[config.mk]
export PLATFORM = asap7
export DESIGN_NAME = fdiv_iter
export DESIGN_NICKNAME = d
export VERILOG_FILES = /design/src/rtl/fp_pkg.sv /design/src/rtl/fdiv_step.sv /design/src/rtl/fdiv_iter.sv
export SDC_FILE = /design/constraint.sdc
export NUM_CORES = 1
export LEC_CHECK = 0
export BUFFER_PORTS_ARGS = -buffer_cell BUFx2_ASAP7_75t_R
export CAP_MARGIN = 10
export CORE_MARGIN = 2
export CORE_UTILIZATION = 40
export CORNER = TC
export CTS_CLUSTER_DIAMETER = 10
export CTS_CLUSTER_SIZE = 16
export DETAILED_ROUTE_END_ITERATION = 12
export PLACE_DENSITY = 0.61
export SETUP_SLACK_MARGIN = 5.0
export SYNTH_ARGS = -nofsm -noshare
export SYNTH_HDL_FRONTEND = slang
export SYNTH_SLANG_ARGS = --single-unit
[constraint.sdc]
# times in ps, capacitances in fF
create_clock -name clk -period 494 [get_ports clk]
set_input_delay 24.7 -clock clk [delete_from_list [all_inputs] [get_ports clk]]
set_output_delay 24.7 -clock clk [all_outputs]
set_load 2 [all_outputs]
[src/rtl/fp_pkg.sv]
// ==== fp_pkg : shared binary32 field widths, constants and FPU types ==== rev 1.0
`default_nettype none

package fp_pkg;
  localparam int EXP_W    = 8;
  localparam int MAN_W    = 23;
  localparam int EXP_BIAS = 127;

  localparam logic [31:0] QNAN = 32'hFFC00000;
  localparam logic [31:0] PINF = 32'h7F800000;

  typedef enum logic [1:0] {IDLE, DIV, ROUND, DONE} fdiv_state_t;
  typedef enum logic [1:0] {ZERO, NORM, INF, NAN} fp_class_t;

  // Denormals (e==0) classify as ZERO, which is what flushes them.
  function automatic fp_class_t fp_classify(input logic [EXP_W-1:0] e,
                                            input logic [MAN_W-1:0] m);
    if (e == '0)      return ZERO;
    else if (e != '1) return NORM;
    else if (m == '0) return INF;
    else              return NAN;
  endfunction
endpackage

`default_nettype wire

[src/rtl/fdiv_step.sv]
// ==== fdiv_step : one combinational restoring-division step ==== rev 1.0
`default_nettype none

module fdiv_step #(
  parameter int W = 24
) (
  input  logic [W-1:0] i_rem,
  input  logic [W-1:0] i_div,
  input  logic         i_bit,
  output logic [W-1:0] o_rem,
  output logic         o_q
);
  logic [W:0] w_sh;
  logic [W:0] w_diff;

  // i_rem < i_div on entry, so both candidate remainders fit in W bits.
  assign w_sh   = {i_rem, i_bit};
  assign w_diff = w_sh - {1'b0, i_div};
  assign o_q    = ~w_diff[W];
  assign o_rem  = o_q ? w_diff[W-1:0] : w_sh[W-1:0];
endmodule

`default_nettype wire

[src/rtl/fdiv_iter.sv]
// ==== fdiv_iter : iterative binary32 divider (restoring, RNE, FTZ) ==== rev 1.0
`default_nettype none

module fdiv_iter
  import fp_pkg::*;
#(
  parameter int BITS_PER_CYCLE = 1,
  parameter int QBITS          = 26
) (
  input  logic        clk,
  input  logic        rst,
  input  logic [31:0] x1,
  input  logic [31:0] x2,
  input  logic        in_valid,
  output logic        in_ready,
  output logic [31:0] y,
  output logic        out_valid,
  input  logic        out_ready
);
  localparam int                ITERS    = QBITS / BITS_PER_CYCLE;
  localparam int                CNT_W    = 5;
  localparam logic [CNT_W-1:0]  CNT_LAST = CNT_W'(ITERS - 1);
  localparam logic signed [9:0] BIAS_S   = 10'(EXP_BIAS);

  fdiv_state_t r_state, w_next;

  logic [CNT_W-1:0]    r_cnt;
  logic                r_sign;
  logic                r_special;
  logic [31:0]         r_spec_y;
  logic signed [9:0]   r_exp;
  logic [23:0]         r_div;
  logic [23:0]         r_rem;
  logic [QBITS-1:0]    r_q;
  logic [QBITS-1:0]    r_nb;
  logic [31:0]         r_y;

  logic                w_accept;
  fp_class_t           w_c1, w_c2;
  logic                w_s;
  logic [23:0]         w_ma1, w_ma2;
  logic signed [9:0]   w_exp;
  logic                w_spec;
  logic [31:0]         w_spec_y;

  assign w_accept = in_valid && (r_state == IDLE);
  assign in_ready = (r_state == IDLE);
  assign out_valid = (r_state == DONE);
  assign y = r_y;

  assign w_c1  = fp_classify(x1[30:23], x1[22:0]);
  assign w_c2  = fp_classify(x2[30:23], x2[22:0]);
  assign w_s   = x1[31] ^ x2[31];
  assign w_ma1 = (x1[30:23] == '0) ? 24'd0 : {1'b1, x1[22:0]};
  assign w_ma2 = (x2[30:23] == '0) ? 24'd0 : {1'b1, x2[22:0]};
  assign w_exp = $signed({2'b00, x1[30:23]}) - $signed({2'b00, x2[30:23]}) + BIAS_S;

  always_comb begin
    w_spec   = 1'b1;
    w_spec_y = QNAN;
    if (w_c1 == NAN)
      w_spec_y = {x1[31], {EXP_W{1'b1}}, 1'b1, x1[21:0]};
    else if (w_c2 == NAN)
      w_spec_y = {x2[31], {EXP_W{1'b1}}, 1'b1, x2[21:0]};
    else if ((w_c1 == ZERO && w_c2 == ZERO) || (w_c1 == INF && w_c2 == INF))
      w_spec_y = QNAN;
    else if (w_c1 == INF || w_c2 == ZERO)
      w_spec_y = PINF | {w_s, 31'd0};
    else if (w_c1 == ZERO || w_c2 == INF)
      w_spec_y = {w_s, 31'd0};
    else
      w_spec = 1'b0;
  end

  // Step chain: each stage consumes the next dividend bit and retires one quotient bit.
  logic [23:0]               w_rem_ch [BITS_PER_CYCLE+1];
  logic [BITS_PER_CYCLE-1:0] w_qb;

  assign w_rem_ch[0] = r_rem;

  for (genvar gi = 0; gi < BITS_PER_CYCLE; gi++) begin : g_step
    fdiv_step #(.W(24)) u_step (
      .i_rem (w_rem_ch[gi]),
      .i_div (r_div),
      .i_bit (r_nb[QBITS-1-gi]),
      .o_rem (w_rem_ch[gi+1]),
      .o_q   (w_qb[BITS_PER_CYCLE-1-gi])
    );
  end

  // Normalise, round to nearest even, then range-check.
  logic              w_norm;
  logic              w_rem_nz;
  logic [23:0]       w_man;
  logic              w_guard;
  logic              w_sticky;
  logic              w_inc;
  logic [24:0]       w_man_r;
  logic signed [9:0] w_e_n;
  logic signed [9:0] w_e_r;
  logic [22:0]       w_frac;
  logic [31:0]       w_result;

  assign w_norm   = r_q[QBITS-1];
  assign w_rem_nz = |r_rem;
  assign w_man    = w_norm ? r_q[25:2] : r_q[24:1];
  assign w_guard  = w_norm ? r_q[1] : r_q[0];
  assign w_sticky = w_norm ? (r_q[0] | w_rem_nz) : w_rem_nz;
  assign w_e_n    = w_norm ? r_exp : r_exp - 10'sd1;
  assign w_inc    = w_guard & (w_sticky | w_man[0]);
  assign w_man_r  = {1'b0, w_man} + {24'd0, w_inc};
  assign w_e_r    = w_man_r[24] ? w_e_n + 10'sd1 : w_e_n;
  assign w_frac   = w_man_r[24] ? 23'd0 : w_man_r[22:0];

  always_comb begin
    w_result = {r_sign, w_e_r[7:0], w_frac};
    if (r_special)
      w_result = r_spec_y;
    else if (w_e_r >= 10'sd255)
      w_result = PINF | {r_sign, 31'd0};
    else if (w_e_r <= 10'sd0)
      w_result = {r_sign, 31'd0};
  end

  always_ff @(posedge clk or posedge rst) begin
    if (rst) r_state <= IDLE;
    else     r_state <= w_next;
  end

  always_comb begin
    w_next = r_state;
    case (r_state)
      IDLE:    if (in_valid) w_next = DIV;
      DIV:     if (r_cnt == '0) w_next = ROUND;
      ROUND:   w_next = DONE;
      DONE:    if (out_ready) w_next = IDLE;
      default: w_next = IDLE;
    endcase
  end

  always_ff @(posedge clk or posedge rst) begin
    if (rst) begin
      r_cnt     <= '0;
      r_sign    <= 1'b0;
      r_special <= 1'b0;
      r_spec_y  <= '0;
      r_exp     <= '0;
      r_div     <= '0;
      r_rem     <= '0;
      r_q       <= '0;
      r_nb      <= '0;
      r_y       <= '0;
    end else begin
      if (w_accept) begin
        r_cnt     <= CNT_LAST;
        r_sign    <= w_s;
        r_special <= w_spec;
        r_spec_y  <= w_spec_y;
        r_exp     <= w_exp;
        r_div     <= w_ma2;
        // Dividend is ma1<<25; its top 23 bits yield zero quotient bits, so preload them.
        r_rem     <= {1'b0, w_ma1[23:1]};
        r_nb      <= {w_ma1[0], {(QBITS-1){1'b0}}};
        r_q       <= '0;
      end else if (r_state == DIV) begin
        r_cnt <= r_cnt - 1'b1;
        r_rem <= w_rem_ch[BITS_PER_CYCLE];
        r_q   <= {r_q[QBITS-1-BITS_PER_CYCLE:0], w_qb};
        r_nb  <= r_nb << BITS_PER_CYCLE;
      end
      if (r_state == ROUND) r_y <= w_result;
    end
  end
endmodule

`default_nettype wire

==> results.txt, run 1 <==
* Fraction of power consumed by the clock network: 0.112
- Number of clock sinks seen by CTS: 151
- Clock Latency Late Sink: 89 ps
* Area of the mapped netlist: 164 sq um
- Reported net switching power: 1.21 mW
* Num ports: 102
- The via count of the first global-routing pass was 12256.
* Number of levels in the clock H-tree: 4
- The first global-routing pass estimated 6.58 mm of wire.
- Type of the worst setup path: flop to flop
- Across the routed clock network, the largest skew measured is 7.29 ps.
- RSZ-0062 raised after global routing: true
* Post-DR vias/cell: 7.54
* CP Launch Type: flop
- Data arrival at the endpoint of the critical path: 592 ps
- After detailed routing, the number of remaining DRC violations is 0.
- For this block, the via count after detailed routing is 13659.
- Across the run, the number of max-cap violations was 0.
* Slew margin rel.: -0.0754
- Of the total power, registers draw 0.244.
- Maximum buffer depth of the clock tree: 2
* Fraction of final layout cells sized beyond drive strength 1: 0.419
- Most numerous cell types in the synthesized netlist: 151 x DFFASRHQNx1, 148 x INVx1, 118 x AO21x1, 88 x OA21x2, 71 x XNOR2x2
- Area growth syn-to-layout: 23.2%
- The total overflow left after global routing is 0.
- Multi-input logic area: 94.8 sq um
- Violated checks: slew limit, setup timing
- Leading cell type by number of instances after synthesis: DFFASRHQNx1
- Status: finished with violations
* Leading register cell type out of synthesis: DFFASRHQNx1
- Core Box Area: 402 sq um
- Max-slew violations: 48
* Final instance area: 202 sq um
* Timing-limited maximum frequency: 1900 MHz
* Gate power share: 0.644
* Flip-flop and latch count after synthesis: 151
- Peak supply drop: 4.75 mV
- Fin nets: 1722
- The internal portion of the total power is 1.82 mW.
- The first TritonRoute pass finished after 4 iterations.
* PD cells: 15000 mW/mm^2
- Utilization of the core after routing: 0.502
* Combined flip-flop and latch cell area: 57.2 sq um
- Input and output buffers added on the ports amount to 101.
- Root cell of the clock tree: BUFx4
- Fill cells in the final layout number 2157.
- The number of hold-slack violations in the final timing report is 0.
- Aggregate global-route resource usage: 0.0869
* Syn Inst Count: 1225
* Proportion of synthesized flip-flops having asynchronous set or reset: 1.00
- The floorplan has 74 rows.
- Worst reg2reg setup slack: -32 ps
- The detailed router finished its first iteration with 422 violations.
* Final wirelength: 4.33 mm
- For this design the static power due to leakage is 157 nW.
- Clock input transition at the sequential cells of the worst setup and hold paths: 17 ps
- Dividing the final minimum period by the clock period gives 1.06.
- Fraction of the yosys area taken by sequential cells: 0.349
* Yosys warning total: 1
- N_diodes: 0
- For this configuration, the core starts out at a cell density of 0.407.
- In this run the worst path has a maximum fanout of 8.
* Pin count of the biggest net entering global routing: 152
- Of the total power, the share spent switching nets is 0.400.
- Once detail routing completed, the nets flagged for antenna violations numbered 0.
- Each instance of the synthesized netlist takes up on average 0.134 sq um.
- Horiz. Die Dim: 24.2 um
- Data required time of the worst path: 560 ps
* Total CTS buffers: 17
* Post-synthesis cell type count: 41
- Setup violations, final: 31
- Top cell type's share of synthesized area: 0.349
- STA classifies the critical path endpoint as a flop.
* Height of the chip: 24.2 um
- Sorting the synthesized cells by area gives the leading types as DFFASRHQNx1 35%, XNOR2x2 6.9%, AO21x1 6.3%.
- After legalization and detailed placement, the total HPWL measured 3.16 mm.
- The min-delay analysis places its worst path in the category input pin to asynchronous set/reset pin.
- The largest total area in the synthesized netlist belongs to DFFASRHQNx1.
- Post-detailed-route wirelength per cell: 2.39 um
* Routability congestion estimate from global placement: 0.595
- TritonCTS built the clock tree.
- Placed Instance Area: 187 sq um
- The die covers 588 sq um.
* Post-route setup slack: -31.9 ps
* Final worst path period need: 526 ps
- At the pin with the least slew margin, the transition time is 344 ps.
-- final timing paths --
kind	cells after the start	from	to
setup / recovery	14	r_q[25]	y[19]
hold / removal	5	rst	y[17]
setup reg to reg	14	r_q[25]	y[19]
hold reg to reg	1	y[29]	y[29]
max in group asynchronous	5	rst	r_state[0]
min in group clk	4	x1[15]	r_spec_y[15]
-- power groups by stage --
stage	clock network, mW	logic [mW]	registers [mW]
5_1_grt	0.355	2.03	0.753
4_1_cts	0.344	1.94	0.740
2_1_floorplan	0	1.56	0.732
3_5_place_dp	0	1.88	0.748
3_3_place_gp	0	1.87	0.747
6_report	0.340	1.96	0.741
-- final cells by class --
cell class / count / area share
multi-input cells: 847 / 0.469
flip-flops and latches: 151 / 0.283
repair buffers: 333 / 0.135
tie cells: 151 / 0.0327
inverters: 149 / 0.0326
clock buffers: 23 / 0.0217
well taps: 148 / 0.0214
clock inverters: 9 / 0.00383
-- layout by cell type, fill, tap and decap left out, drive strengths merged, types with 18 or more instances in the layout --
master	count
AND2	64
AND3	66
AND4	23
AO21	118
AO221	28
BUF	356
DFFASRHQN	151
INV	158
MAJ	22
NAND2	43
NOR2	18
NOR3	21
OA21	88
OA211	19
OA33	19
OAI21	55
OR3	62
OR4	22
TIEHI	151
XNOR2	71
-- timing repair --
action / 4_1_cts / 5_1_grt
resized for setup: 14 / 6
cloned: 1 / 0
hold buffers: 97 / 5
hold endpoints to repair: 181 / 5
setup endpoints to repair: 48 / 54
pin swaps: 39 / 34
setup buffers: 5 / 5
-- flip-flops by register name, indices dropped and copies added, names as in the netlist --
name and count:
r_state 2, r_exp 10, r_q 26, r_cnt 5, y 32, r_div 24
r_sign 1, r_rem 24, r_special 1, r_nb 1, r_spec_y 25
-- through the flow --
stage / power [mW] / hold WS, ps / std cells / worst slack, ps / setup TNS [ps]
after floorplan: 2.29 / 34.8 / 1375 / -33.9 / -475
after global placement: 2.62 / 57.3 / 1667 / -31.2 / -575
final: 3.04 / 3.74 / 1811 / -31.9 / -630
after detailed placement: 2.63 / 57.6 / 1667 / -36.0 / -654
after CTS: 3.02 / 0.0444 / 1801 / -35.3 / -716
after global routing: 3.14 / 0.654 / 1811 / -42.5 / -1057
-- cell families (layout without fill, tap and decap cells) --
kind of cell / count (synthesis) / in the layout / share of synthesized area
fa+ha+maj: 26 / 26 / 0.0226
simple gates: 357 / 357 / 0.209
buf+inv: 226 / 514 / 0.0768
compound gates: 386 / 386 / 0.266
other cells: 1 / 151 / 0.000267
flops: 151 / 151 / 0.349
xor+xnor: 78 / 78 / 0.0763
-- critical path, cell delays in order, from the launching register on --
cell         delay (ps)
DFFASRHQNx1          69
BUFx6f               28
AND2x4               19
AO21x1               24
OR5x1                50
OR4x1                45
OR5x1                57
AO21x1               28
AND2x2               22
AND5x1               23
OR5x1                48
BUFx6f               28
BUFx12f              22
OAI21x1              12
OA21x2               23
-- routing by layer --
layer / wire length (um) / vias to the layer above / global-route usage
M7: 0 / - / 0
M6: 0 / 0 / 0
M5: 143 / 0 / 0.0229
M4: 377 / 102 / 0.0186
M3: 2140 / 804 / 0.178
M2: 1670 / 7705 / 0.202
M1: - / 5048 / -
Power figures use the tool's default switching activity.
==> run 2, diff against run 1 <==
--- a/config.mk
+++ b/config.mk
@@ -5,6 +5,7 @@
 export SDC_FILE = /design/constraint.sdc
 export NUM_CORES = 1
 export LEC_CHECK = 0
+export ABC_AREA = 1
 export BUFFER_PORTS_ARGS = -buffer_cell BUFx2_ASAP7_75t_R
 export CAP_MARGIN = 10
 export CORE_MARGIN = 2
==> run 2 against run 1 <==
  * The flow now finishes without violations
  * Via count fell by 2.8%
  * Largest cell class unchanged
  * Area after synthesis rose by 6.2%
  * Register-to-register slack improved by 47 ps
==> results.txt, run 2 <==
- Status: completed
- The sequential share of the synthesized area is 0.329 (-0.0202).
- Post-synthesis cell type count: 40 (-2.4%)
- Final worst path period need: 479 ps (-46.8 ps)
* Fraction of final layout cells sized beyond drive strength 1: 0.357 (-0.0615)
- The power per cell area is 15700 mW/mm^2 (+4.3%).
* Most numerous cell types in the synthesized netlist: 189 x INVx1, 154 x NOR2x1, 151 x DFFASRHQNx1, 125 x NAND2x1, 114 x AOI21x1
* Leftover overflow at the end of global routing: 0 (unchanged)
* RSZ-0062 raised after global routing: true
* Switching portion of total power: 0.462 (+0.0621)
- The starting density of the core came to 0.408 (+0.000566).
- Timing-limited maximum frequency: 2090 MHz (+9.8%)
- Post-synthesis average cell area: 0.130 sq um (-3.0%)
- Count of standard-cell rows: 76 (+2.7%)
- The startpoint identified for the worst hold timing path is x2[16].
- The cell count after synthesis is 1341 (+9.5%).
- Fillcell total: 2215 (+2.7%)
* Core Box Area: 427 sq um (+6.0%)
- Final worst clock skew: 6.35 ps (-0.939 ps)
- Aggregate global-route resource usage: 0.0797 (-0.00713)
* Yosys warning total: 1 (unchanged)
- By startpoint and endpoint, the worst setup path is classified as flop to flop.
- The die extent in y is 24.9 um (+2.5%).
* Maximum fanout along the worst path: 8 (unchanged)
- Number of global-route vias before repair: 11862 (-3.2%)
- The area growth from synthesis to layout is 22.2%.
- The final standard cell utilization of the core came to 0.499 (-0.00314).
* Reg2reg path depth: 17 (+3)
- Largest area contributor in the netlist: DFFASRHQNx1
* Path type of the worst min-delay path: input pin to flop
- The number of primary I/O pins is 102 (unchanged).
- Top cell type's share of synthesized area: 0.329 (-0.0202)
* Kind of end point of the critical path: flop
* Reported net switching power: 1.54 mW (+27%)
- INVx1 is the most common cell in the netlist.
- Number of clock sinks seen by CTS: 151 (unchanged)
- Measured slew at the worst slew-check pin: 234 ps (-110 ps)
* Static Leak: 156 nW (-0.75%)
- Worst reg2reg setup slack: 15 ps (+47 ps)
- Leading cell types by total area after synthesis: DFFASRHQNx1 33%, NOR2x1 7.7%, AOI21x1 7.6%
* Area enclosed by the die boundary: 618 sq um (+5.1%)
* Flip-flop and latch count after synthesis: 151 (unchanged)
- For this run, the leading register cell type out of synthesis is DFFASRHQNx1.
* Internal Power: 1.79 mW (-1.5%)
- The post-layout instance count excluding filler cells came to 1922 (+6.1%).
* Detailed placement HPWL: 3.05 mm (-3.6%)
- CP Launch Type: flop
- Root cell of the clock tree: BUFx4
* DRC viols: 0 (unchanged)
- The average wire length per cell after detail routing was 2.19 um (-8.4%).
* Final wirelength: 4.21 mm (-2.8%)
- The number of diodes is 0 (unchanged).
- Peak supply drop: 6.08 mV (+28%)
- Final Hold Slack: 3.08 ps (-0.655 ps)
- Setup violations, final: 0 (-100%)
- The critical path data required time came to 559 ps (about the same).
* CTS tree: done
- Commonest non-fill, non-tap cell in the layout: BUFx2
- The global-route wire length before repair was 6.35 mm (-3.4%).
* Slew margin rel.: 0.268 (+0.343)
- The async set-or-reset flop fraction in the synthesized netlist is 1.00 (unchanged).
* DRC marker count from the first detailed-route iteration: 244 (-42%)
- The number of hold-slack violations in the final timing report was 0 (unchanged).
- The cell area after synthesis is 174 sq um (+6.2%).
- Fraction of power consumed by the clock network: 0.097 (-0.015)
* Horiz. Die Dim: 24.9 um (+2.5%)
- Maximum buffer depth of the clock tree: 2 (unchanged)
* # placed instances: 1704 (+2.2%)
- The number of port buffers came to 101 (unchanged).
* Clock input transition at the sequential cells of the worst setup and hold paths: 17 ps (about the same)
* Hold Crit Endpoint: r_spec_y[16]
- The data arrival time of the critical path is 544 ps (-47 ps).
* Clock Latency Late Sink: 88 ps (about the same)
* Max-cap violations: 0 (unchanged)
- Most used cells in the layout excluding fill and tap cells: 244 x BUFx2, 185 x INVx1, 151 x DFFASRHQNx1, 151 x TIEHIx1, 148 x NOR2x1
* Number of flip-flops in the largest register: 32 (unchanged)
* Number of stages on the worst hold path: 5
* Worst R2R Start: r_q[25]
- Total via count after detailed routing: 13273 (-2.8%)
- Share of power burned in registers: 0.229 (-0.015)
- The share of the cycle needed by the critical path after routing is 0.970 (-0.0947).
- Gate power share: 0.675 (+0.031)
* Pin count of the biggest net entering global routing: 94 (-38%)
* Post-DR vias/cell: 6.91 (-8.4%)
- The count of antenna-violating nets left after detailed routing is 0 (unchanged).
- In this run the critical register-to-register path is captured at y[22].
- The number of CTS-inserted buffers is 17 (unchanged).
- The count of pins over their slew limit was 0 (-100%).
* Fin nets: 1829 (+6.2%)
* Routability congestion estimate from global placement: 0.556 (-6.6%)
- The count of H-tree levels built during CTS was 4 (unchanged).
* TritonRoute pass-1 iters: 4 (unchanged)
## run 2: cell type report
type                    instances  area, sq um  share of cell area
clock buffers                  19         3.62              0.0170
clock inverters                13         1.40             0.00658
inverters                     191         8.81              0.0414
multi-input cells             933          106               0.496
flip-flops and latches        151         57.2               0.269
well taps                     152         4.43              0.0208
tie cells                     151         6.60              0.0310
repair buffers                311         25.0               0.118
repair inverters                1       0.0875            0.000411
## run 2: worst max path at each step
stage / cells past startpoint / startpoint / to / slack, ps
6_report: 17 / r_q[25] / y[22] / 15
5_1_grt: 18 / r_q[25] / y[19] / -5
4_1_cts: 17 / r_q[25] / y[12] / 5
3_5_place_dp: 16 / r_q[25] / y[11] / -20
3_3_place_gp: 16 / r_q[25] / y[2] / -14
2_1_floorplan: 16 / r_q[25] / y[10] / 16
## run 2: metal layers
layer	wire [um]	up-vias	GRT usage
M1	-	5087	-
M2	1620	7411	0.191
M3	2090	671	0.161
M4	376	104	0.0184
M5	119	0	0.0171
M6	0	0	0
M7	0	-	0
## run 2: logic make-up (layout without fill, tap and decap cells)
group / Yosys count / count (layout) / share of synthesized area
simple gates: 448 / 449 / 0.247
compound gates: 396 / 396 / 0.260
buf+inv: 257 / 535 / 0.0816
flops: 151 / 151 / 0.329
xor+xnor: 84 / 84 / 0.0774
fa+ha+maj: 4 / 4 / 0.00469
other cells: 1 / 151 / 0.000251
## run 2: repair_timing
item                       4_1_cts  5_1_grt
setup buffers                    4       37
hold endpoints to repair       167       12
hold buffers                   135        7
setup endpoints to repair       30       30
gates resized for setup          2       52
gates cloned                     0        3
pin swaps                        2       28
## run 2: power by group through the flow
stage,clock (mW),combinational (mW),sequential (mW)
finish,0.323,2.25,0.762
floorplan,0,1.88,0.729
CTS,0.327,2.16,0.761
global placement,0,2.07,0.768
detailed placement,0,2.09,0.769
global route,0.339,2.36,0.773
## run 2: metrics by stage
| stage | TNS (ps) | worst slack (ps) | instance area, sq um | total power, mW |
|---|---|---|---|---|
| after global placement | -299 | -14.2 | 190 | 2.84 |
| after global routing | -61.0 | -5.06 | 213 | 3.47 |
| after CTS | 0 | 4.56 | 205 | 3.24 |
| after detailed placement | -469 | -20.4 | 190 | 2.86 |
| final | 0 | 14.9 | 213 | 3.34 |
| after floorplan | 0 | 16.4 | 181 | 2.61 |
## run 2: worst max-delay path, stage by stage (launching register included)
cell and delay (ps):
DFFASRHQNx1 65, BUFx3 29, BUFx4f 26, NAND2x1 18, NAND2x1 19, NAND2x1 18
NOR2x1 19, NAND2x1 23, NOR2x2 25, NAND2x2 26, NOR2x1 23, NOR2x2 21
NOR2x1 14, NAND2x1 18, OAI21x1 32, BUFx6f 35, OR3x1 31, AOI21x1 12
==> run 3, diff against run 2 <==
--- a/config.mk
+++ b/config.mk
@@ -11,9 +11,11 @@
 export CORE_MARGIN = 2
 export CORE_UTILIZATION = 40
 export CORNER = TC
+export CTS_BUF_LIST = BUFx2_ASAP7_75t_R
 export CTS_CLUSTER_DIAMETER = 10
 export CTS_CLUSTER_SIZE = 16
 export DETAILED_ROUTE_END_ITERATION = 12
+export GPL_TIMING_DRIVEN = 0
 export PLACE_DENSITY = 0.61
 export SETUP_SLACK_MARGIN = 5.0
 export SYNTH_ARGS = -nofsm -noshare
==> run 3 against run 2 <==
  * Cell area rose by 0.84%
  * Non-clock buffer count rose by 82
  * Clock-buffer cell count is 1 lower
==> results.txt, run 3 (synthesis results as in run 2) <==
- The flow ran to the end, and the final reports show no timing, DRC or antenna violations.
- Switching portion of total power: 0.468 (+0.00643)
* Number of clock sinks seen by CTS: 151 (unchanged)
- Share of power burned in registers: 0.230 (about the same)
- Max-slew violations: 0 (unchanged)
- The routability congestion estimate was 0.570 (+2.5%).
- The worst supply voltage drop on vdd came to 4.86 mV (-20%).
* Timing-limited maximum frequency: 2110 MHz (+1.1%)
* Routed length on M3: 2.26 mm (+7.9%)
- The peak fanout along the critical path is 8 (unchanged).
- The net switching power came to 1.51 mW (-1.9%).
- Kind of end point of the critical path: flop
* Data arrival at the endpoint of the critical path: 542 ps (-3 ps)
* Height of the chip: 24.9 um (unchanged)
- The post-route DRC violation count is 0 (unchanged).
* Data required time of the worst path: 561 ps (+2 ps)
- The power per cell area was 15000 mW/mm^2 (-4.1%).
* CTS tree: done
- Tracing the worst setup path back leads to its startpoint at r_q[25].
- Detailed placement HPWL: 3.35 mm (+10%)
- Aggregate global-route resource usage: 0.0845 (+0.00476)
- The remaining global-route overflow came to 0 (unchanged).
- Worst R2R Start: r_q[25]
* Gate power share: 0.712 (+0.037)
- Fin nets: 1909 (+4.4%)
* Fraction of final layout cells sized beyond drive strength 1: 0.374 (+0.0167)
* Final wirelength: 4.36 mm (+3.5%)
- Total via count after detailed routing: 13527 (+1.9%)
* Post-route setup slack: 20.0 ps (+5.06 ps)
- The part of the power in the clock network was 0.058 (-0.039).
* Area growth syn-to-layout: 23.3%
- Num ports: 102 (unchanged)
- RSZ-0062 raised after global routing: true
* Commonest non-fill, non-tap cell in the layout: BUFx2
* Type of the worst setup path: flop to flop
- The number of diodes was 0 (unchanged).
- The count of filler cells inserted in the layout is 2352 (+6.2%).
- Final worst clock skew: 8.32 ps (+1.97 ps)
- Post-detailed-route wirelength per cell: 2.18 um (-0.62%)
- Count of buffers inserted at the top-level ports: 101 (unchanged)
- Path type of the worst min-delay path: input pin to flop
- Static Leak: 159 nW (+2.0%)
- Area enclosed by the die boundary: 618 sq um (unchanged)
- Maximum buffer depth of the clock tree: 2 (unchanged)
- Clock Latency Late Sink: 89 ps (about the same)
- Global-route wire length before repair: 6.65 mm (+4.7%)
- TritonRoute pass-1 iters: 4 (unchanged)
- The pin count of the biggest net entering global routing is 53 (-44%).
* Most used cells in the layout excluding fill and tap cells: 351 x BUFx2, 185 x INVx1, 151 x DFFASRHQNx1, 151 x TIEHIx1, 147 x NOR2x1
- Slew margin rel.: 0.599 (+0.331)
- DRC marker count from the first detailed-route iteration: 223 (-8.6%)
- Count of standard-cell rows: 76 (unchanged)
* Post-place setup slack: -45.1 ps (-24.6 ps)
- The cell-internal power was 1.72 mW (-4.4%).
- Initial Util: 0.408 (unchanged)
- Final worst path period share: 0.960 (-0.0102)
- Post-DR vias/cell: 6.76 (-2.1%)
- Number of levels in the clock H-tree: 4 (unchanged)
- The die boundary width came to 24.9 um (unchanged).
- The worst setup path is launched from a flop.
- The sum of M4 wire segment lengths after detailed routing was 396 um (+5.3%).
- Setup violations, final: 0 (unchanged)
- Number of flip-flops in the largest register: 32 (unchanged)
- Final worst path period need: 474 ps (-5.06 ps)
- Total CTS buffers: 17 (unchanged)
* DRT M2 WL: 1.56 mm (-3.8%)
- The via count of the first global-routing pass was 12408 (+4.6%).
- The transition time of the tightest slew-check pin was 128 ps (-106 ps).
- The clock transition time at the flip-flop clock pins of the worst setup and hold paths was 43 ps (+26 ps).
- Core Box Area: 427 sq um (unchanged)
- The summed negative setup slack over all endpoints was 0 ps (unchanged).
- The number of hold-slack violations in the final timing report is 0 (unchanged).
* DRT antenna net count: 0 (unchanged)
- The tree is rooted in a BUFx2.
- Max-cap violations: 0 (unchanged)
- Worst hold path startpoint: x2[6]
run 3: cell types whose count changed in the layout (fill, tap and decap cells not counted), moves of 3 or more:
cell,change
BUFx2,+107
BUFx10,-18
BUFx3,-15
NAND3x1,+12
NAND3x2,-12
NAND2x2,-10
NAND2x1,+9
INVx2,+5
BUFx6f,+4
INVx3,-3
INVx6,-3
run 3: per-layer routing:
| layer | vias to the layer above | GRT usage |
|---|---|---|
| M1 | 5255 | - |
| M2 | 7512 | 0.188 |
| M3 | 643 | 0.182 |
| M4 | 115 | 0.0192 |
| M5 | 2 | 0.0196 |
| M6 | 0 | 0 |
| M7 | - | 0 |
run 3: final cells by class:
class / instances / area (sq um) / area share
Buffer: 66 / 6.25 / 0.0292
Clock buffer: 18 / 1.31 / 0.00612
Clock inverter: 13 / 1.02 / 0.00476
Inverter: 191 / 8.59 / 0.0400
Multi-Input combinational cell: 932 / 103 / 0.482
Sequential cell: 151 / 57.2 / 0.267
Tap cell: 152 / 4.43 / 0.0207
Tie cell: 151 / 6.60 / 0.0308
Timing Repair Buffer: 327 / 25.8 / 0.120
run 3: worst paths after layout:
path | to | slack, ps | cells past startpoint
max in group asynchronous | r_rem[23] | 387 | 8
worst min register to register | y[27] | 57 | 1
worst max-delay path | y[12] | 20 | 18
worst max register to register | y[12] | 20 | 18
min in group asynchronous | r_spec_y[2] | 19 | 7
worst min-delay path | r_div[6] | 7 | 5
run 3: per-stage QoR:
stage | instance area, sq um | cells | power [mW] | utilization | hold WS [ps]
6_report | 215 | 2001 | 3.23 | 0.503 | 7.18
5_1_grt | 215 | 2001 | 3.37 | 0.503 | -0.208
4_1_cts | 210 | 1957 | 3.16 | 0.492 | 0.118
3_5_place_dp | 194 | 1747 | 2.88 | 0.454 | 44.2
3_3_place_gp | 192 | 1744 | 2.86 | 0.451 | 51.0
2_1_floorplan | 181 | 1491 | 2.61 | - | 31.4
run 3: critical path: stages, from the launching register on:
cell	delay, ps
DFFASRHQNx1	68
BUFx6f	28
INVx8	14
BUFx12f	22
NOR2x2	12
NOR2x1	18
NOR2x1	14
NAND2x1	19
NOR2x1	26
NAND2x2	24
NOR2x2	22
NAND2x1	20
AOI21x1	19
NAND3x1	28
OAI21x1	22
NOR2x2	28
BUFx6f	29
NAND3x1	14
AOI21x1	14
run 3: power groups by stage:
stage / logic [mW] / registers, mW / clock network (mW)
after floorplan: 1.88 / 0.729 / 0
after global placement: 2.11 / 0.755 / 0
after CTS: 2.23 / 0.740 / 0.190
after detailed placement: 2.13 / 0.754 / 0
final: 2.30 / 0.741 / 0.187
after global routing: 2.42 / 0.752 / 0.201
run 3: what timing repair did:
action | 4_1_cts | 5_1_grt
resized for setup | 13 | 29
hold buffers | 164 | 17
setup buffers | 13 | 27
cloned | 2 | 0
hold endpoints to repair | 174 | 18
pin swaps | 8 | 28
endpoints found under the setup margin | 37 | 47
